Note: the PDK is modified. The flow below ran on ASAP7 with modified .lib files, in which the cells' delays, pin capacitances and power were randomly rescaled. The results are therefore not those of the original ASAP7. The other PDK files (.lef, .gds, wire RC) are unchanged.

==> config.mk <==
export PLATFORM = asap7
export DESIGN_NAME = dac_adc_bus_arbiter_flat
export DESIGN_NICKNAME = d
export VERILOG_FILES = /design/src/rtl/dac_adc_bus_arbiter_if.sv /design/src/rtl/dac_adc_bus_arbiter.sv /design/src/flat_wrapper.sv
export SDC_FILE = /design/constraint.sdc
export NUM_CORES = 1
export LEC_CHECK = 0
export ABC_AREA = 0
export BUFFER_PORTS_ARGS = -buffer_cell BUFx4_ASAP7_75t_R
export CAP_MARGIN = 30
export CORE_MARGIN = 2.5
export CORE_UTILIZATION = 55
export CORNER = WC
export DETAILED_ROUTE_END_ITERATION = 8
export PLACE_DENSITY_LB_ADDON = 0.15
export SYNTH_ARGS = -nofsm -noshare
export SYNTH_HDL_FRONTEND = slang
export SYNTH_SLANG_ARGS = --single-unit
export WC_NLDM_LIB_FILES = /design/modified/asap7sc7p5t_AO_RVT_SS_nldm_211120.lib /design/modified/asap7sc7p5t_INVBUF_RVT_SS_nldm_220122.lib /design/modified/asap7sc7p5t_OA_RVT_SS_nldm_211120.lib /design/modified/asap7sc7p5t_SIMPLE_RVT_SS_nldm_211120.lib /design/modified/asap7sc7p5t_SEQ_RVT_SS_nldm_220123.lib
==> constraint.sdc <==
# times in ps, capacitances in fF
create_clock -name CLK_50 -period 400 [get_ports CLK_50]
set_input_delay 60 -clock CLK_50 [delete_from_list [all_inputs] [get_ports CLK_50]]
set_output_delay 60 -clock CLK_50 [all_outputs]
set_load 2 [all_outputs]
==> src/rtl/dac_adc_bus_arbiter_if.sv <==
// Request/acknowledge and serial-bus bundle shared by the two requesters,
// the DAC/ADC serial pins and dac_adc_bus_arbiter.
interface dac_adc_bus_arbiter_if #(
    parameter int WORD_BITS = 16
) ();
    logic                 iREQ_SEQ;
    logic                 iOP_SEQ;
    logic [WORD_BITS-1:0] iWORD_SEQ;
    logic                 iREQ_HOST;
    logic                 iOP_HOST;
    logic [WORD_BITS-1:0] iWORD_HOST;
    logic                 oACK_SEQ;
    logic                 oACK_HOST;
    logic [WORD_BITS-1:0] oRDATA;
    logic                 oBUSY;
    logic                 DACS;
    logic                 DACLK;
    logic                 DADATA;
    logic                 ADCS;
    logic                 ADCLK;
    logic                 ADDIN;
    logic                 ADDOUT;

    // Requester side plus the ADC data pin.
    modport master (
        output iREQ_SEQ, iOP_SEQ, iWORD_SEQ, iREQ_HOST, iOP_HOST, iWORD_HOST, ADDOUT,
        input  oACK_SEQ, oACK_HOST, oRDATA, oBUSY,
        input  DACS, DACLK, DADATA, ADCS, ADCLK, ADDIN
    );

    // Arbiter side.
    modport slave (
        input  iREQ_SEQ, iOP_SEQ, iWORD_SEQ, iREQ_HOST, iOP_HOST, iWORD_HOST, ADDOUT,
        output oACK_SEQ, oACK_HOST, oRDATA, oBUSY,
        output DACS, DACLK, DADATA, ADCS, ADCLK, ADDIN
    );
endinterface

==> src/rtl/dac_adc_bus_arbiter.sv <==
// Round-robin arbiter between the sequencer (requester 0) and the host
// command path (requester 1) for a shared serial DAC/ADC link. One frame of
// WORD_BITS bits is shifted MSB first per grant; ADC reads capture ADDOUT.
module dac_adc_bus_arbiter #(
    parameter int SCK_HALF  = 4,
    parameter int WORD_BITS = 16
) (
    input logic                  CLK_50,
    input logic                  nRst,
    dac_adc_bus_arbiter_if.slave bus
);
    typedef enum logic [2:0] {IDLE, SETUP, SHIFT, HOLD, GAP} state_t;

    localparam logic [7:0] HALF_RELOAD = 8'(SCK_HALF - 1);
    localparam logic [5:0] BIT_RELOAD  = 6'(WORD_BITS - 1);
    localparam logic       SEL_HOST    = 1'b1;

    state_t               state;
    state_t               state_nx;
    logic [7:0]           half_cnt;
    logic [5:0]           bit_cnt;
    logic                 sck_q;
    logic                 op_q;
    logic                 owner_q;
    logic                 last_q;
    logic [WORD_BITS-1:0] tx_q;
    logic [WORD_BITS-1:0] rx_q;
    logic [WORD_BITS-1:0] rdata_q;
    logic                 ack_seq_q;
    logic                 ack_host_q;

    logic                 half_done;
    logic                 any_req;
    logic                 winner;
    logic                 sck_rise;
    logic                 sck_fall;
    logic                 last_fall;
    logic                 cs_active;

    // Shared decode: phase timing, SCK edges and round-robin winner.
    always_comb begin
        half_done = (half_cnt == 8'd0);
        any_req   = bus.iREQ_SEQ | bus.iREQ_HOST;
        // On a tie the requester not served last wins; otherwise the only requester.
        winner    = (bus.iREQ_SEQ & bus.iREQ_HOST) ? ~last_q : bus.iREQ_HOST;
        sck_rise  = (state == SHIFT) & half_done & ~sck_q;
        sck_fall  = (state == SHIFT) & half_done & sck_q;
        last_fall = sck_fall & (bit_cnt == 6'd0);
        cs_active = (state == SETUP) | (state == SHIFT) | (state == HOLD);
    end

    // Next-state logic for the transfer sequence.
    always_comb begin
        state_nx = state;
        case (state)
            IDLE:    if (any_req)   state_nx = SETUP;
            SETUP:   if (half_done) state_nx = SHIFT;
            SHIFT:   if (last_fall) state_nx = HOLD;
            HOLD:    if (half_done) state_nx = GAP;
            GAP:     if (half_done) state_nx = IDLE;
            default:                state_nx = IDLE;
        endcase
    end

    // State register.
    always_ff @(posedge CLK_50 or negedge nRst) begin
        if (!nRst) state <= IDLE;
        else       state <= state_nx;
    end

    // Half-period and bit counters, reloaded on every state entry.
    always_ff @(posedge CLK_50 or negedge nRst) begin
        if (!nRst) begin
            half_cnt <= '0;
            bit_cnt  <= '0;
        end else if (state_nx != state) begin
            half_cnt <= HALF_RELOAD;
            bit_cnt  <= BIT_RELOAD;
        end else if (state != IDLE) begin
            if (half_done) half_cnt <= HALF_RELOAD;
            else           half_cnt <= half_cnt - 8'd1;
            if (sck_fall)  bit_cnt  <= bit_cnt - 6'd1;
        end
    end

    // Serial clock: toggles each half period in SHIFT, low everywhere else.
    always_ff @(posedge CLK_50 or negedge nRst) begin
        if (!nRst)                            sck_q <= 1'b0;
        else if ((state == SHIFT) && half_done) sck_q <= ~sck_q;
        else if (state != SHIFT)              sck_q <= 1'b0;
    end

    // Grant capture, transmit shifting on SCK fall, receive sampling on SCK rise.
    always_ff @(posedge CLK_50 or negedge nRst) begin
        if (!nRst) begin
            op_q    <= 1'b0;
            owner_q <= 1'b0;
            last_q  <= SEL_HOST;
            tx_q    <= '0;
            rx_q    <= '0;
        end else begin
            if ((state == IDLE) && any_req) begin
                op_q    <= winner ? bus.iOP_HOST : bus.iOP_SEQ;
                owner_q <= winner;
                last_q  <= winner;
                tx_q    <= winner ? bus.iWORD_HOST : bus.iWORD_SEQ;
            end else if (sck_fall && !last_fall) begin
                tx_q <= {tx_q[WORD_BITS-2:0], 1'b0};
            end
            if (sck_rise && op_q) rx_q <= {rx_q[WORD_BITS-2:0], bus.ADDOUT};
        end
    end

    // Completion: one-cycle ack to the owner, read data published with it.
    always_ff @(posedge CLK_50 or negedge nRst) begin
        if (!nRst) begin
            ack_seq_q  <= 1'b0;
            ack_host_q <= 1'b0;
            rdata_q    <= '0;
        end else begin
            ack_seq_q  <= 1'b0;
            ack_host_q <= 1'b0;
            if ((state == GAP) && half_done) begin
                ack_seq_q  <= ~owner_q;
                ack_host_q <= owner_q;
                if (op_q) rdata_q <= rx_q;
            end
        end
    end

    // Pin drive: only the device selected by op sees CS, SCK and data.
    always_comb begin
        bus.oACK_SEQ  = ack_seq_q;
        bus.oACK_HOST = ack_host_q;
        bus.oRDATA    = rdata_q;
        bus.oBUSY     = (state != IDLE);
        bus.DACS      = ~(cs_active & ~op_q);
        bus.DACLK     = sck_q & ~op_q;
        bus.DADATA    = cs_active & ~op_q & tx_q[WORD_BITS-1];
        bus.ADCS      = ~(cs_active & op_q);
        bus.ADCLK     = sck_q & op_q;
        bus.ADDIN     = cs_active & op_q & tx_q[WORD_BITS-1];
    end
endmodule

==> src/flat_wrapper.sv <==
// flat-port wrapper written by rule: the top's interface ports become plain ports
module dac_adc_bus_arbiter_flat 
#(
    parameter int SCK_HALF  = 4,
    parameter int WORD_BITS = 16
)
  (CLK_50, nRst, bus_iREQ_SEQ, bus_iOP_SEQ, bus_iWORD_SEQ, bus_iREQ_HOST, bus_iOP_HOST, bus_iWORD_HOST, bus_ADDOUT, bus_oACK_SEQ, bus_oACK_HOST, bus_oRDATA, bus_oBUSY, bus_DACS, bus_DACLK, bus_DADATA, bus_ADCS, bus_ADCLK, bus_ADDIN);
  dac_adc_bus_arbiter_if #(.WORD_BITS(WORD_BITS)) bus_i ();
  input logic CLK_50;
  input logic nRst;
  input wire logic [$bits(bus_i.iREQ_SEQ)-1:0] bus_iREQ_SEQ;
  input wire logic [$bits(bus_i.iOP_SEQ)-1:0] bus_iOP_SEQ;
  input wire logic [$bits(bus_i.iWORD_SEQ)-1:0] bus_iWORD_SEQ;
  input wire logic [$bits(bus_i.iREQ_HOST)-1:0] bus_iREQ_HOST;
  input wire logic [$bits(bus_i.iOP_HOST)-1:0] bus_iOP_HOST;
  input wire logic [$bits(bus_i.iWORD_HOST)-1:0] bus_iWORD_HOST;
  input wire logic [$bits(bus_i.ADDOUT)-1:0] bus_ADDOUT;
  output wire logic [$bits(bus_i.oACK_SEQ)-1:0] bus_oACK_SEQ;
  output wire logic [$bits(bus_i.oACK_HOST)-1:0] bus_oACK_HOST;
  output wire logic [$bits(bus_i.oRDATA)-1:0] bus_oRDATA;
  output wire logic [$bits(bus_i.oBUSY)-1:0] bus_oBUSY;
  output wire logic [$bits(bus_i.DACS)-1:0] bus_DACS;
  output wire logic [$bits(bus_i.DACLK)-1:0] bus_DACLK;
  output wire logic [$bits(bus_i.DADATA)-1:0] bus_DADATA;
  output wire logic [$bits(bus_i.ADCS)-1:0] bus_ADCS;
  output wire logic [$bits(bus_i.ADCLK)-1:0] bus_ADCLK;
  output wire logic [$bits(bus_i.ADDIN)-1:0] bus_ADDIN;
  assign bus_i.iREQ_SEQ = bus_iREQ_SEQ;
  assign bus_i.iOP_SEQ = bus_iOP_SEQ;
  assign bus_i.iWORD_SEQ = bus_iWORD_SEQ;
  assign bus_i.iREQ_HOST = bus_iREQ_HOST;
  assign bus_i.iOP_HOST = bus_iOP_HOST;
  assign bus_i.iWORD_HOST = bus_iWORD_HOST;
  assign bus_i.ADDOUT = bus_ADDOUT;
  assign bus_oACK_SEQ = bus_i.oACK_SEQ;
  assign bus_oACK_HOST = bus_i.oACK_HOST;
  assign bus_oRDATA = bus_i.oRDATA;
  assign bus_oBUSY = bus_i.oBUSY;
  assign bus_DACS = bus_i.DACS;
  assign bus_DACLK = bus_i.DACLK;
  assign bus_DADATA = bus_i.DADATA;
  assign bus_ADCS = bus_i.ADCS;
  assign bus_ADCLK = bus_i.ADCLK;
  assign bus_ADDIN = bus_i.ADDIN;
  dac_adc_bus_arbiter #(.SCK_HALF(SCK_HALF), .WORD_BITS(WORD_BITS)) u_core (.CLK_50(CLK_50), .nRst(nRst), .bus(bus_i));
endmodule
==> asap7_excerpts/config.mk <==
# Some lines of asap7/config.mk
# The design's config.mk overrides what is set with ?=.
export DONT_USE_CELLS          = *x1p*_ASAP7* *xp*_ASAP7*
export DONT_USE_CELLS          += SDF* ICG*
export IO_PLACER_H             ?= M4
export IO_PLACER_V             ?= M5
export MIN_ROUTING_LAYER       ?= M2
export MIN_CLK_ROUTING_LAYER   ?= M4
export MAX_ROUTING_LAYER       ?= M7
==> asap7_excerpts/tech.lef <==
# Some lines of asap7/lef/asap7_tech_1x_201209.lef
LAYER M2
  TYPE ROUTING ;
  DIRECTION HORIZONTAL ;
  WIDTH 0.018 ;
  PITCH 0.045 0.036 ;
END M2
LAYER M3
  TYPE ROUTING ;
  DIRECTION VERTICAL ;
  PITCH 0.036 ;
  WIDTH 0.018 ;
END M3
LAYER M4
  TYPE ROUTING ;
  DIRECTION HORIZONTAL ;
  PITCH 0.048 ;
  WIDTH 0.024 ;
END M4
LAYER M5
  TYPE ROUTING ;
  DIRECTION VERTICAL ;
  PITCH 0.048 ;
  WIDTH 0.024 ;
END M5
LAYER M6
  TYPE ROUTING ;
  DIRECTION HORIZONTAL ;
  PITCH 0.064 ;
  WIDTH 0.032 ;
END M6
LAYER M7
  TYPE ROUTING ;
  DIRECTION VERTICAL ;
  PITCH 0.064 ;
  WIDTH 0.032 ;
  TYPE ROUTING ;
  DIRECTION VERTICAL ;
END M7
# Some lines of asap7/lef/asap7sc7p5t_28_R_1x_220121a.lef
SITE asap7sc7p5t
  CLASS CORE ;
  SIZE 0.054 BY 0.270 ;
END asap7sc7p5t
==> asap7_excerpts/setRC.tcl <==
# Some lines of asap7/setRC.tcl
# kohm/um and fF/um, for estimates until the routed wires are extracted.
set_layer_rc -layer M2 -resistance 4.62311E-02 -capacitance 1.84542E-01
set_layer_rc -layer M3 -resistance 3.63251E-02 -capacitance 1.53955E-01
set_layer_rc -layer M4 -resistance 2.03083E-02 -capacitance 1.89434E-01
set_layer_rc -layer M5 -resistance 1.93005E-02 -capacitance 1.71593E-01
set_layer_rc -layer M6 -resistance 1.18619E-02 -capacitance 1.76146E-01
set_layer_rc -layer M7 -resistance 1.25311E-02 -capacitance 1.47030E-01
set_wire_rc -signal -resistance 3.23151E-02 -capacitance 1.73323E-01
set_wire_rc -clock -resistance 5.13971E-02 -capacitance 1.44549E-01
==> asap7_excerpts/modified/cells.lib <==
/* modified .lib (not the original values) */
/* An excerpt, not the whole library; the values are the modified ones that the flow read. It holds,
   for a selection of cell families, the type with the most instances after synthesis of the first
   run. Some cells of the worst setup path after layout of the first run are included. Some of that
   path's arcs have their delay table, with only the index points near the path's slews and loads.
   Further tables are examples, with their first few index points only. All files have the units and
   conditions of the first. Other cells, attributes and tables are omitted. */
/* /design/modified/asap7sc7p5t_AO_RVT_SS_nldm_211120.lib (modified) */
library (asap7sc7p5t_AO_RVT_SS_nldm_211120) {
  delay_model : table_lookup;
  capacitive_load_unit (1,ff);
  leakage_power_unit : "1pW";
  time_unit : "1ps";
  voltage_unit : "1V";
  nom_voltage : 0.63;
  lu_table_template (delay_template_7x7_x1) {
    variable_1 : input_net_transition;
    variable_2 : total_output_net_capacitance;
  }
  power_lut_template (power_template_7x7_x1) {
    variable_1 : input_transition_time;
    variable_2 : total_output_net_capacitance;
  }
  cell (AOI211x1_ASAP7_75t_R) {
    area : 0.17496;
    leakage_power () {
      value : 1002.1;
    }
    pin (Y) {
      direction : output;
      function : "(!A1 * !B * !C) + (!A2 * !B * !C)";
      timing () {
        related_pin : "A1";
        timing_sense : negative_unate;
        timing_type : combinational;
        cell_rise (delay_template_7x7_x1) {
          index_1 ("5, 10, 20");
          index_2 ("0.72, 1.44");
          values ( \
            "15.1228, 20.4029", \
            "16.1946, 21.4789", \
            "17.898, 23.2153" \
          );
        }
      }
      internal_power () {
        related_pin : "C";
        when : "(!A1 * !A2 * !B)";
        rise_power (power_template_7x7_x1) {
          index_1 ("5, 10, 20");
          index_2 ("0.72, 1.44, 2.88");
          values ( \
            "0.119113, 0.120388, 0.121322", \
            "0.116632, 0.118056, 0.119744", \
            "0.11399, 0.115101, 0.117247" \
          );
        }
      }
    }
    pin (A1) {
      direction : input;
      capacitance : 0.806375;
    }
    pin (A2) {
      direction : input;
      capacitance : 0.893434;
    }
    pin (B) {
      direction : input;
      capacitance : 0.869323;
    }
    pin (C) {
      direction : input;
      capacitance : 0.958674;
    }
  }
}
/* /design/modified/asap7sc7p5t_INVBUF_RVT_SS_nldm_220122.lib (modified) */
library (asap7sc7p5t_INVBUF_RVT_SS_nldm_211120) {
  lu_table_template (delay_template_7x7_x1) {
    variable_1 : input_net_transition;
    variable_2 : total_output_net_capacitance;
  }
  cell (BUFx2_ASAP7_75t_R) {
    area : 0.0729;
    leakage_power () {
      value : 1584.16;
    }
    pin (Y) {
      direction : output;
      function : "A";
    }
    pin (A) {
      direction : input;
      capacitance : 0.511565;
    }
  }
  cell (BUFx6f_ASAP7_75t_R) {
    area : 0.1458;
    pin (Y) {
      direction : output;
      function : "A";
      timing () {
        related_pin : "A";
        timing_sense : positive_unate;
        timing_type : combinational;
        cell_rise (delay_template_7x7_x1) {
          index_1 ("5, 10, 20");
          index_2 ("2.88, 5.76, 11.52");
          values ( \
            "22.1762, 26.267, 33.5251", \
            "24.2302, 28.3907, 35.5883", \
            "28.1775, 32.2342, 39.4309" \
          );
        }
      }
    }
    pin (A) {
      direction : input;
      capacitance : 1.13043;
    }
  }
  cell (INVx1_ASAP7_75t_R) {
    area : 0.04374;
    leakage_power () {
      value : 417.223;
    }
    pin (Y) {
      direction : output;
      function : "!A";
      timing () {
        related_pin : "A";
        timing_sense : negative_unate;
        timing_type : combinational;
        cell_rise (delay_template_7x7_x1) {
          index_1 ("5, 10, 20");
          index_2 ("0.72, 1.44, 2.88");
          values ( \
            "9.14115, 13.4534, 21.9684", \
            "10.7691, 15.1111, 23.6358", \
            "13.9932, 18.4265, 26.9704" \
          );
        }
      }
    }
    pin (A) {
      direction : input;
      capacitance : 0.497739;
    }
  }
}
/* /design/modified/asap7sc7p5t_OA_RVT_SS_nldm_211120.lib (modified) */
library (asap7sc7p5t_OA_RVT_SS_nldm_211120) {
  lu_table_template (delay_template_7x7_x1) {
    variable_1 : input_net_transition;
    variable_2 : total_output_net_capacitance;
  }
  cell (OA211x2_ASAP7_75t_R) {
    area : 0.11664;
    leakage_power () {
      value : 2895.69;
    }
    pin (Y) {
      direction : output;
      function : "(A1 * B * C) + (A2 * B * C)";
      timing () {
        related_pin : "A1";
        timing_sense : positive_unate;
        timing_type : combinational;
        cell_rise (delay_template_7x7_x1) {
          index_1 ("5, 10, 20");
          index_2 ("1.44, 2.88");
          values ( \
            "27.2404, 31.938", \
            "28.2394, 32.9255", \
            "30.3715, 35.0713" \
          );
        }
      }
    }
    pin (A1) {
      direction : input;
      capacitance : 0.470619;
    }
    pin (A2) {
      direction : input;
      capacitance : 0.500659;
    }
    pin (B) {
      direction : input;
      capacitance : 0.37954;
    }
    pin (C) {
      direction : input;
      capacitance : 0.390162;
    }
  }
}
/* /design/modified/asap7sc7p5t_SIMPLE_RVT_SS_nldm_211120.lib (modified) */
library (asap7sc7p5t_SIMPLE_RVT_SS_nldm_211120) {
  lu_table_template (delay_template_7x7_x1) {
    variable_1 : input_net_transition;
    variable_2 : total_output_net_capacitance;
  }
  power_lut_template (power_template_7x7_x1) {
    variable_1 : input_transition_time;
    variable_2 : total_output_net_capacitance;
  }
  cell (AND2x2_ASAP7_75t_R) {
    area : 0.08748;
    leakage_power () {
      value : 2958.58;
    }
    pin (Y) {
      direction : output;
      function : "(A * B)";
      timing () {
        related_pin : "A";
        timing_sense : positive_unate;
        timing_type : combinational;
        cell_rise (delay_template_7x7_x1) {
          index_1 ("10, 20, 40, 80");
          index_2 ("1.44, 2.88");
          values ( \
            "32.14, 38.2723", \
            "34.9727, 41.0858", \
            "40.2308, 46.2678", \
            "48.3607, 54.6707" \
          );
        }
      }
      internal_power () {
        related_pin : "B";
        rise_power (power_template_7x7_x1) {
          index_1 ("5, 10");
          index_2 ("1.44, 2.88, 5.76");
          values ( \
            "0.115244, 0.120265, 0.124725", \
            "0.113834, 0.118523, 0.123105" \
          );
        }
      }
    }
    pin (A) {
      direction : input;
      capacitance : 0.402746;
    }
    pin (B) {
      direction : input;
      capacitance : 0.441349;
    }
  }
  cell (AND3x1_ASAP7_75t_R) {
    area : 0.08748;
    pin (Y) {
      direction : output;
      function : "(A * B * C)";
      timing () {
        related_pin : "A";
        timing_sense : positive_unate;
        timing_type : combinational;
        cell_rise (delay_template_7x7_x1) {
          index_1 ("20, 40, 80");
          index_2 ("0.72, 1.44");
          values ( \
            "39.2956, 45.635", \
            "45.6247, 51.9441", \
            "55.3544, 61.8467" \
          );
        }
      }
    }
    pin (A) {
      direction : input;
      capacitance : 0.493801;
    }
    pin (B) {
      direction : input;
      capacitance : 0.46002;
    }
    pin (C) {
      direction : input;
      capacitance : 0.459309;
    }
  }
  cell (NAND2x1_ASAP7_75t_R) {
    area : 0.08748;
    leakage_power () {
      value : 989.303;
    }
    pin (Y) {
      direction : output;
      function : "(!A) + (!B)";
    }
    pin (A) {
      direction : input;
      capacitance : 0.721421;
    }
    pin (B) {
      direction : input;
      capacitance : 0.721066;
    }
  }
  cell (NAND2x2_ASAP7_75t_R) {
    area : 0.1458;
    pin (Y) {
      direction : output;
      function : "(!A) + (!B)";
      timing () {
        related_pin : "A";
        timing_sense : negative_unate;
        timing_type : combinational;
        cell_rise (delay_template_7x7_x1) {
          index_1 ("10, 20, 40");
          index_2 ("2.88, 5.76");
          values ( \
            "22.2671, 32.0673", \
            "25.9411, 35.7107", \
            "33.7266, 43.7178" \
          );
        }
      }
    }
    pin (A) {
      direction : input;
      capacitance : 1.39715;
    }
    pin (B) {
      direction : input;
      capacitance : 1.49054;
    }
  }
  cell (NOR2x1_ASAP7_75t_R) {
    area : 0.08748;
    leakage_power () {
      value : 1433.68;
    }
    pin (Y) {
      direction : output;
      function : "(!A * !B)";
      timing () {
        related_pin : "A";
        timing_sense : negative_unate;
        timing_type : combinational;
        cell_rise (delay_template_7x7_x1) {
          index_1 ("5, 10, 20");
          index_2 ("0.72, 1.44, 2.88");
          values ( \
            "12.9686, 17.2932, 25.848", \
            "14.4864, 18.8431, 27.433", \
            "17.114, 21.5033, 30.1455" \
          );
        }
      }
    }
    pin (A) {
      direction : input;
      capacitance : 0.770968;
    }
    pin (B) {
      direction : input;
      capacitance : 0.783636;
    }
  }
  cell (OR3x1_ASAP7_75t_R) {
    area : 0.08748;
    leakage_power () {
      value : 997.444;
    }
    pin (Y) {
      direction : output;
      function : "(A) + (B) + (C)";
      timing () {
        related_pin : "A";
        timing_sense : positive_unate;
        timing_type : combinational;
        cell_rise (delay_template_7x7_x1) {
          index_1 ("5, 10, 20");
          index_2 ("0.72, 1.44");
          values ( \
            "14.6306, 18.3371", \
            "15.957, 19.6816", \
            "18.6021, 22.307" \
          );
        }
      }
    }
    pin (A) {
      direction : input;
      capacitance : 0.422868;
    }
    pin (B) {
      direction : input;
      capacitance : 0.393395;
    }
    pin (C) {
      direction : input;
      capacitance : 0.393796;
    }
  }
  cell (TIEHIx1_ASAP7_75t_R) {
    area : 0.04374;
    leakage_power () {
      value : 1.16238;
    }
    pin (H) {
      direction : output;
      function : "1";
    }
  }
  cell (XNOR2x2_ASAP7_75t_R) {
    area : 0.16038;
    leakage_power () {
      value : 1967.98;
    }
    pin (Y) {
      direction : output;
      function : "(A * B) + (!A * !B)";
      timing () {
        related_pin : "A";
        timing_sense : positive_unate;
        timing_type : combinational;
        when : "B";
        cell_rise (delay_template_7x7_x1) {
          index_1 ("5, 10");
          index_2 ("1.44, 2.88");
          values ( \
            "30.2923, 35.8828", \
            "31.5495, 37.1419" \
          );
        }
      }
    }
    pin (A) {
      direction : input;
      capacitance : 0.766862;
    }
    pin (B) {
      direction : input;
      capacitance : 0.729972;
    }
  }
}
/* /design/modified/asap7sc7p5t_SEQ_RVT_SS_nldm_220123.lib (modified) */
library (asap7sc7p5t_SEQ_RVT_SS_nldm_220123) {
  lu_table_template (delay_template_7x7) {
    variable_1 : input_net_transition;
    variable_2 : total_output_net_capacitance;
  }
  power_lut_template (passive_power_template_7x1) {
    variable_1 : input_transition_time;
  }
  cell (DFFASRHQNx1_ASAP7_75t_R) {
    area : 0.37908;
    leakage_power () {
      value : 3523.86;
    }
    pin (QN) {
      direction : output;
      function : "IQN";
      timing () {
        related_pin : "CLK";
        timing_sense : non_unate;
        timing_type : rising_edge;
        cell_fall (delay_template_7x7) {
          index_1 ("40, 80, 160");
          index_2 ("2.88, 5.76");
          values ( \
            "68.6447, 80.758", \
            "75.166, 87.2917", \
            "84.4054, 96.5328" \
          );
        }
      }
    }
    pin (CLK) {
      direction : input;
      capacitance : 0.364545;
      internal_power () {
        when : "(!D * !RESETN * !SETN * !QN)";
        rise_power (passive_power_template_7x1) {
          index_1 ("5, 10");
          values ( \
            "0.193164, 0.191733" \
          );
        }
      }
    }
    pin (D) {
      direction : input;
      capacitance : 0.443361;
    }
    pin (RESETN) {
      direction : input;
      capacitance : 0.591381;
    }
    pin (SETN) {
      direction : input;
      capacitance : 0.862184;
    }
    ff (IQN,IQNN) {
      clear : "!SETN";
      clocked_on : "CLK";
      next_state : "!D";
      preset : "!RESETN";
    }
  }
}
The following results are with the modified .lib, not the original.
Cells and area after synthesis of the first run, for the excerpt's cell types
Cells by type: DFFASRHQNx1 (number 71, total area 26.915 um^2); INVx1 (number 45, total area 1.968 um^2); AOI211x1 (number 31, total area 5.424 um^2); AND2x2 (number 27, total area 2.362 um^2); NAND2x1 (number 26, total area 2.274 um^2); OA211x2 (number 19, total area 2.216 um^2); BUFx2 (number 16, total area 1.166 um^2); AND3x1 (number 13, total area 1.137 um^2); NOR2x1 (number 9, total area 0.787 um^2); XNOR2x2 (number 5, total area 0.802 um^2); OR3x1 (number 4, total area 0.350 um^2); BUFx6f (number 1, total area 0.146 um^2); TIEHIx1 (number 1, total area 0.044 um^2); other types (19) (number 89, total area 9.681 um^2); all cells (number 357, total area 55.273 um^2).

Cell delays on the worst setup path of the routed design of the first run
Loads are pin plus wire capacitance. Wire resistance can move a delay away from a plain table lookup.

Kind: register -> output. Launch clock arrival: 105.6 ps.

Arcs: DFFASRHQNx1 (timing arc CLK->QN, edges rise->fall, input wire delay 0.0 ps, input slew 60.4 ps, fanout 3, output load 2.94 fF, cell delay 72.1 ps); NAND2x2 (timing arc A->Y, edges fall->rise, input wire delay 0.3 ps, input slew 36.1 ps, fanout 5, output load 3.79 fF, cell delay 35.3 ps); AND3x1 (timing arc A->Y, edges rise->rise, input wire delay 0.1 ps, input slew 42.5 ps, fanout 2, output load 1.25 fF, cell delay 50.8 ps); AND2x2 (timing arc A->Y, edges rise->rise, input wire delay 0.1 ps, input slew 30.3 ps, fanout 1, output load 1.16 fF, cell delay 36.5 ps); BUFx6f (timing arc A->Y, edges rise->rise, input wire delay 0.0 ps, input slew 17.8 ps, fanout 1, output load 2.27 fF, cell delay 26.4 ps).

Arrival: 327.6 ps. Data required time: 340.0 ps. Path slack: 12.4 ps.

The following results are with the modified .lib, not the original.
==> results.md, run 1 <==
- Minimum clock period: 388 ps
- Placeable core region: 96.6 sq um
- DIE HEIGHT: 15.0 um
- Pre-CTS setup slack: 39.3 ps
- Final-report hold violation count: 0
- RSZ-0062 raised after global routing: true
- M4 WL: 96 um
- Number of global-route vias before repair: 3363
- Part of the cycle the worst path needs: 96.9%
- Final WS setup: 12.4 ps
- Worst Clk Skew: 10.2 ps
- Max-slew violations: 0
- Cell area after layout: 67.8 sq um
- Total Die Area: 226 sq um
- Post-Syn Area: 55.3 sq um
- Via density: 6.52
- GR Util All Layers: 5.68%
- Crit Path Category: reg -> out
- Avg Cell Area, Syn: 0.155 sq um
- Via Count: 3677
- Final antenna-violating net count: 0
- Wire per inst: 1.84 um
- Ys flop type: DFFASRHQNx1
- Slew headroom: 24.9%
- Root Driver: BUFx2
- Async SR Flop Fraction: 100%
- H-tree levels: 3
- Drt total wl: 1040 um
- Critical path launch point: u_core.state[0]
- Largest net degree at the start of global routing: 72
- Ranking of synthesized cells by area: DFFASRHQNx1, AOI211x1, AND2x2, NAND2x1, OA211x2
- Num CTS Buffers: 9
- Ports: 64
- Diodes inserted: 0
- Arrival @ worst endpoint: 328 ps
- Unique masters post-synth: 32
- Max cap viols: 0
- RD Place Congestion: 0.537
- Worst slew pin tran: 240 ps
- Port buffer count: 63
- Area fraction of the dominant cell type after synthesis: 48.7%
- Insertion delay to the later sink of the worst-skew pair: 106 ps
- CTS max path bufs: 2
- Maximum VDD drop: 0.00329 V
- Min-delay worst type: in -> reg
- Commonest cells post-synth: DFFASRHQNx1, INVx1, AOI211x1
- Starting Density: 57.2%
- Row cnt: 36
- Gr ovfl total: 0
- Leakage power: 674 nW
- DR pass1 iterations: 4
- Outcome: finished clean
- Share of post-route cells with drive strength above 1: 35.4%
- Reg2reg path depth: 6
- Wire length of the first global-routing pass: 1720 um
- Placed cells: 545
- Crit. End Element: primary output
- Worst R2R End: u_core.bit_cnt[4]
- Initial detailed-routing violation count: 109
- Final non-filler cell total: 564
- Die width: 15.0 um
- Final setup viols: 0
- Clk slew on worst S/H paths: 60 ps
- Post-synthesis instance total: 357
- Hpwl dp: 770 um
- Data required, critical path: 340 ps
- DRC Markers: 0
- Clock tree sinks: 71
- Ys Warns: 1
- Synth area leader: DFFASRHQNx1
- FMAX: 2580 MHz
- M3 wire len: 480 um
- CP Launch Type: register
- R2R setup slack: 18 ps
- Worst r2r src: u_core.state[1]
- CTS tree: built
- Nets@finish: 526
- Synth Register Bits: 71
- DRT M2 WL: 391 um
- Seq/Total Area, Yosys: 48.7%
- Post-DP Area: 65.6 sq um
- Most frequent cell after synthesis: DFFASRHQNx1
- CP Capture Point: bus_DADATA
- Max Used Layer: M5
- Worst-path maximum fanout: 5
- PwrDens: 8590 nW/um^2
- Fillers: 534
- Area delta synth->final: 22.6%
-- per-layer routing --
layer | GRT usage [%] | vias up
M1 | - | 1409
M6 | 0 | 0
M3 | 10.5 | 232
M4 | 2.04 | 49
M2 | 12.5 | 1987
M5 | 2.93 | 0
M7 | 0 | -
-- sequential cells by signal, indices dropped and copies added (netlist names) --
name / cells
u_core.bus.oRDATA: 16
u_core.rx_q: 16
u_core.tx_q: 16
u_core.half_cnt: 8
u_core.bit_cnt: 6
u_core.state: 3
u_core.bus.oACK_HOST: 1
u_core.bus.oACK_SEQ: 1
u_core.last_q: 1
u_core.op_q: 1
u_core.owner_q: 1
u_core.sck_q: 1
-- layout by cell type, fill, tap and decap left out, types with 2 or more instances in the layout --
master / n
AND2x2: 27
AND3x1: 12
AND4x2: 4
AND5x1: 3
AO21x1: 20
AO32x1: 3
AOI211x1: 31
AOI21x1: 16
BUFx2: 14
BUFx4: 62
BUFx6f: 2
DFFASRHQNx1: 71
INVx1: 45
INVx3: 3
INVx6: 2
NAND2x1: 25
NOR2x1: 9
OA211x2: 19
OA21x2: 19
OAI22x1: 2
OR2x2: 3
OR3x1: 4
OR4x1: 2
TIEHIx1: 71
XNOR2x2: 5
XOR2x2: 4
-- timing repair --
| item | in CTS | in global routing |
|---|---|---|
| pin swaps | 0 | 3 |
| endpoints found under the hold margin | 1 | 0 |
| setup buffers | 2 | 0 |
| endpoints found under the setup margin | 3 | 2 |
| gates resized for setup | 3 | 4 |
| hold buffers | 1 | 0 |
| cloned | 0 | 0 |
-- final cells by class --
type | count | area [sq um] | area share (%)
tap | 72 | 2.10 | 3.10
clock buffer | 10 | 0.919 | 1.36
clock inverter | 6 | 0.787 | 1.16
multi-input combinational | 217 | 24.7 | 36.4
sequential | 71 | 26.9 | 39.7
tie | 71 | 3.11 | 4.58
timing repair buffer | 71 | 7.22 | 10.6
inverter | 46 | 2.04 | 3.01
-- worst max-delay path, stage by stage (launching register included) --
cell and delay [ps]:
DFFASRHQNx1 72, NAND2x2 35, AND3x1 51, AND2x2 37, BUFx6f 26
-- how the worst min path moves through the flow --
stage / start / end / slack (ps) / cells past startpoint
floorplan: nRst / u_core.last_q / 35 / 0
detailed placement: u_core.owner_q / u_core.owner_q / 51 / 1
finish: bus_iOP_HOST / u_core.op_q / 16 / 4
CTS: bus_iOP_HOST / u_core.op_q / 15 / 4
global placement: u_core.bit_cnt[5] / u_core.bit_cnt[5] / 50 / 1
global route: bus_iOP_HOST / u_core.op_q / 7 / 4
-- per-stage QoR --
stage	util, %	hold slack [ps]	total power [W]	TNS (ps)
2_1_floorplan	-	34.7	0.000437	0
3_3_place_gp	67.9	50.1	0.000486	0
3_5_place_dp	67.9	50.8	0.000490	0
4_1_cts	70.0	14.9	0.000583	0
5_1_grt	70.2	6.81	0.000608	-5.28
6_report	70.2	16.2	0.000582	0
-- report_power, final --
group	switching, W	internal, W
clock network	0.0000590	0.0000316
logic	0.000137	0.000119
registers	0.0000412	0.000194
-- kinds of logic (layout without fill, tap and decap cells) --
kind of cell | after synthesis | in the layout | synth area share (%)
AO/OA/AOI/OAI | 113 | 113 | 25.9
XOR/XNOR | 9 | 9 | 2.61
buffers and inverters | 68 | 133 | 6.86
flip-flops | 71 | 71 | 48.7
other | 1 | 71 | 0.0791
AND/OR/NAND/NOR | 95 | 95 | 15.9
Power figures use the tool's default switching activity.
==> inputs of run 2 (changes only) <==
- CELL_PAD_IN_SITES_DETAIL_PLACEMENT: default -> 1
- CELL_PAD_IN_SITES_GLOBAL_PLACEMENT: default -> 1
- CORE_UTILIZATION: 55 -> 47
- RECOVER_POWER: default -> 25
The following results are with the modified .lib, not the original.
==> run 2 against run 1 <==
Critical path depth grew 1. Largest power group unchanged. Largest cell class unchanged. Setup slack gained 0.29 ps. Highest routed layer unchanged. First-iteration DRC count shrank 24%. Core utilization shrank 10 points.
==> results.md, run 2 (synthesis gave the netlist of run 1 again) <==
- Outcome: finished clean
- DIE HEIGHT: 15.8 um
- Starting Density: 48.6%
- Num CTS Buffers: 9
- Wire length of the first global-routing pass: 1840 um
- Fillers: 822
- CP peak stage delay: 65 ps
- Gr ovfl total: 0
- M4 Usage GRT: 3.33%
- Commonest non-fill, non-tap cells in the layout: BUFx4, DFFASRHQNx1, TIEHIx1, INVx1, AOI211x1
- Minimum clock period: 387 ps
- Arrival @ worst endpoint: 327 ps
- RD Place Congestion: 0.519
- Via density: 6.57
- Nets@finish: 531
- CP Buf/Inv Count: 2
- Total Die Area: 251 sq um
- Initial detailed-routing violation count: 83
- Crit. End Element: primary output
- Worst-path maximum fanout: 4
- Finished Core Util: 60.1%
- DR pass1 iterations: 4
- Final-report hold violation count: 0
- Final antenna-violating net count: 0
- Fin Hold WS: 9.66 ps
- Worst slew pin tran: 313 ps
- Pint: 0.000369 W
- Port buffer count: 63
- Root Driver: BUFx4
- Slowest-stage cell, CP: DFFASRHQNx1
- CTS tree: built
- DRC Markers: 0
- Data required, critical path: 340 ps
- Post-DP Area: 66.1 sq um
- Crit Path Category: reg -> out
- Sw Ratio: 38.6%
- Via Count: 3777
- Setup TNS: 0 ps
- Clock tree sinks: 71
- CP top delay family: buffers and inverters
- Maximum VDD drop: 0.00370 V
- Placeable core region: 114 sq um
- H-tree levels: 3
- Min-delay worst type: in -> reg
- Worst Clk Skew: 7.34 ps
- CP Launch Type: register
- Row cnt: 39
- Part of the cycle the worst path needs: 96.8%
- Ports: 64
- Final setup viols: 0
- Combinational power share: 43.5%
- GR Util All Layers: 5.68%
- Hpwl dp: 884 um
- Share of post-route cells with drive strength above 1: 35.6%
- Clk slew on worst S/H paths: 33 ps
- Net switching power: 0.000233 W
- Largest net degree at the start of global routing: 49
- Area delta synth->final: 23.7%
- Wire per inst: 2.02 um
- Grt M3 use: 10.5%
- Die width: 15.8 um
- Sequential power share: 39.4%
- Insertion delay to the later sink of the worst-skew pair: 98 ps
- Crit path cell chain: NAND2x2, BUFx3, NAND3x1, NOR2x1, BUFx4
- Drt total wl: 1160 um
- Number of global-route vias before repair: 3675
- Diodes inserted: 0
- Max cap viols: 0
- Leakage power: 687 nW
- Cell area after layout: 68.4 sq um
- FMAX: 2580 MHz
- Max-slew violations: 0
- PwrDens: 8800 nW/um^2
- M2 Usage GRT: 12.0%
- Top Usage Layer GRT: M2
- Slew headroom: 2.06%
- Placed cells: 554
- CTS max path bufs: 2
- Final non-filler cell total: 575
- Clock network power share: 17.1%
[run 2: cell count changes in the layout (fill, tap and decap cells not counted), sizes merged]
cell	before	now
BUF	81	88
CKINVDC	1	0
INV	51	50
[run 2: area by class of cell]
type | count | area [sq um] | area share [%]
tie cells | 71 | 3.11 | 4.54
repair buffers | 76 | 7.64 | 11.2
inverters | 46 | 2.04 | 2.99
multi-input cells | 217 | 24.7 | 36.1
flip-flops and latches | 71 | 26.9 | 39.4
clock inverters | 4 | 0.204 | 0.299
well taps | 78 | 2.27 | 3.33
clock buffers | 12 | 1.53 | 2.24
[run 2: repair_timing]
item / in CTS / in global routing
endpoints found under the setup margin: 2 / 2
hold endpoints to repair: 0 / 0
hold buffers: 0 / 0
pin swaps: 0 / 2
setup buffers: 1 / 4
resized for setup: 2 / 4
[run 2: layer usage]
| metal | vias to the layer above | routed length [um] |
|---|---|---|
| M1 | 1419 | - |
| M7 | - | 0 |
| M4 | 37 | 137 |
| M6 | 0 | 0 |
| M5 | 0 | 53 |
| M3 | 170 | 542 |
| M2 | 2151 | 430 |
[run 2: metrics by stage]
stage	power (W)	setup slack, ps
after global placement	0.000489	44.3
after global routing	0.000630	-2.90
after floorplan	0.000437	57.7
final	0.000602	12.7
after CTS	0.000600	-6.53
after detailed placement	0.000495	38.5
[run 2: worst register-to-register path, delay by kind of cell (launching register included)]
| family | cells | stage delay (ps) |
|---|---|---|
| xor+xnor | 1 | 52 |
| simple gates | 3 | 184 |
| buf+inv | 2 | 66 |
| flops | 1 | 69 |
[run 2: power groups by stage]
| stage | registers (W) | logic, W | clock network (W) |
|---|---|---|---|
| after floorplan | 0.000232 | 0.000205 | 0 |
| after global placement | 0.000240 | 0.000249 | 0 |
| after detailed placement | 0.000241 | 0.000254 | 0 |
| after CTS | 0.000238 | 0.000257 | 0.000105 |
| after global routing | 0.000241 | 0.000278 | 0.000111 |
| final | 0.000237 | 0.000262 | 0.000103 |
[run 2: path summary, 6_finish.rpt]
check | start | end | slack [ps] | cells past startpoint
hold / removal | bus_ADDOUT | u_core.rx_q[0] | 10 | 2
setup reg to reg | u_core.state[1] | u_core.bit_cnt[4] | 24 | 6
hold reg to reg | u_core.rx_q[15] | u_core.rx_q[15] | 52 | 1
max in group asynchronous | nRst | u_core.bus.oACK_SEQ | 193 | 2
min in group asynchronous | nRst | u_core.bus.oRDATA[10] | 50 | 1
setup / recovery | u_core.state[1] | bus_ADDIN | 13 | 5
==> inputs of run 3 (changes only) <==
- SETUP_SLACK_MARGIN: default -> 30.0
The following results are with the modified .lib, not the original.
==> run 3 against run 2 <==
Global-route usage barely moved. Sequential power about the same. Critical endpoint is now u_core.bit_cnt[4]. Register-to-register slack improved by 3 ps. Cell area up 1.3%. Total power increased by 2.4%.
==> results.md, run 3 (synthesis gave the netlist of run 1 again) <==
- Reg2reg path depth: 6
- Area delta synth->final: 25.3%
- RD Place Congestion: 0.519
- Worst slew pin tran: 317 ps
- Wire length of the first global-routing pass: 1860 um
- Post-DP Area: 66.1 sq um
- Number of global-route vias before repair: 3707
- Gr ovfl total: 0
- Minimum clock period: 373 ps
- Finished Core Util: 60.9%
- Crit. End Element: register
- DRC Markers: 0
- Final setup viols: 0
- Max-slew violations: 0
- Port buffer count: 63
- Cts hold-fix bufs: 0
- Clk slew on worst S/H paths: 33 ps
- Data required, critical path: 492 ps
- Num CTS Buffers: 9
- DR pass1 iterations: 4
- Hpwl dp: 884 um
- Clock tree sinks: 71
- Cell area after layout: 69.3 sq um
- Critical path launch point: u_core.state[1]
- Worst r2r src: u_core.state[1]
- Root Driver: BUFx4
- Via density: 6.49
- Slew headroom: 0.788%
- Placed cells: 554
- Nets@finish: 535
- Max cap viols: 0
- Largest net degree at the start of global routing: 49
- Leakage power: 703 nW
- R2R setup slack: 27 ps
- Final non-filler cell total: 579
- Worst R2R End: u_core.bit_cnt[4]
- CP peak stage delay: 74 ps
- CTS tree: built
- Fin Hold WS: 9.10 ps
- CTS max path bufs: 2
- Outcome: finished clean
- Drt total wl: 1180 um
- Worst Clk Skew: 7.26 ps
- Critical Path Stages: 6
- PwrDens: 8900 nW/um^2
- Maximum VDD drop: 0.00381 V
- Initial detailed-routing violation count: 113
- Min-delay worst type: in -> reg
- Slowest-stage cell, CP: AND5x1
- Ports: 64
- Diodes inserted: 0
- Final-report hold violation count: 0
- Crit Path Category: reg -> reg
- Setup TNS: 0 ps
- RSZ-0062 raised after global routing: true
- Die width: 15.8 um
- Final antenna-violating net count: 0
- H-tree levels: 3
- CP Capture Point: u_core.bit_cnt[4]
- Part of the cycle the worst path needs: 93.3%
- CP Buf/Inv Count: 2
- Arrival @ worst endpoint: 465 ps
- Starting Density: 48.6%
- Row cnt: 39
- Total Die Area: 251 sq um
- Share of post-route cells with drive strength above 1: 36.7%
- Via Count: 3757
- Insertion delay to the later sink of the worst-skew pair: 98 ps
- CP Launch Type: register
- Crit path cell chain: BUFx2, INVx1, AND4x2, AND5x1, XNOR2x2, AND2x2
- FMAX: 2680 MHz
- Worst-path maximum fanout: 6
- Commonest non-fill, non-tap cells in the layout: DFFASRHQNx1, TIEHIx1, BUFx4, INVx1, AOI211x1
- Placeable core region: 114 sq um
- CP top delay family: simple AND/OR/NAND/NOR gates
- Wire per inst: 2.04 um
- GR Util All Layers: 5.72%
- DIE HEIGHT: 15.8 um
run 3: changes by cell type in the layout (fill, tap and decap cells not counted), sizes merged:
cell  delta
BUF      +4
run 3: repair_timing:
item,in CTS,in global routing
setup buffers,6,3
cloned,0,0
resized for setup,7,11
pin swaps,3,6
setup endpoints to repair,5,43
run 3: cell type report:
type | instances | area, sq um
Multi-Input combinational cell | 217 | 25.1
Clock inverter | 4 | 0.204
Inverter | 46 | 2.06
Timing Repair Buffer | 80 | 8.11
Tap cell | 78 | 2.27
Sequential cell | 71 | 26.9
Fill cell | 815 | 44.5
Tie cell | 71 | 3.11
Clock buffer | 12 | 1.53
run 3: worst register-to-register path: stages, from the launching register on:
cell	delay, ps
DFFASRHQNx1	69
BUFx2	46
INVx1	25
AND4x2	72
AND5x1	74
XNOR2x2	52
AND2x2	31
run 3: power breakdown:
group	internal, W	switching, W
logic	0.000130	0.000145
registers	0.000194	0.0000430
clock network	0.0000531	0.0000499
total	0.000378	0.000238
run 3: through the flow:
step	power, W	worst slack, ps
after floorplan	0.000437	57.7
final	0.000617	26.9
after CTS	0.000610	21.0
after detailed placement	0.000495	38.5
after global placement	0.000489	44.3
after global routing	0.000645	15.5
run 3: worst min-delay path by stage:
| stage | start | end | slack, ps | depth (start not counted) |
|---|---|---|---|---|
| 6_report | bus_ADDOUT | u_core.rx_q[0] | 9 | 2 |
| 5_1_grt | bus_ADDOUT | u_core.rx_q[0] | 3 | 2 |
| 4_1_cts | bus_ADDOUT | u_core.rx_q[0] | 7 | 2 |
| 3_5_place_dp | u_core.bit_cnt[5] | u_core.bit_cnt[5] | 51 | 1 |
| 3_3_place_gp | u_core.rx_q[15] | u_core.rx_q[15] | 51 | 1 |
| 2_1_floorplan | nRst | u_core.last_q | 35 | 0 |
run 3: layer usage:
layer	share of wire, %	wire [um]	vias to the layer above	GRT usage, %
M1	-	-	1426	-
M2	37	436	2125	12.0
M3	47	557	170	10.6
M4	11	133	36	3.30
M5	4.5	53	0	2.28
M6	0	0	0	0
M7	0	0	-	0
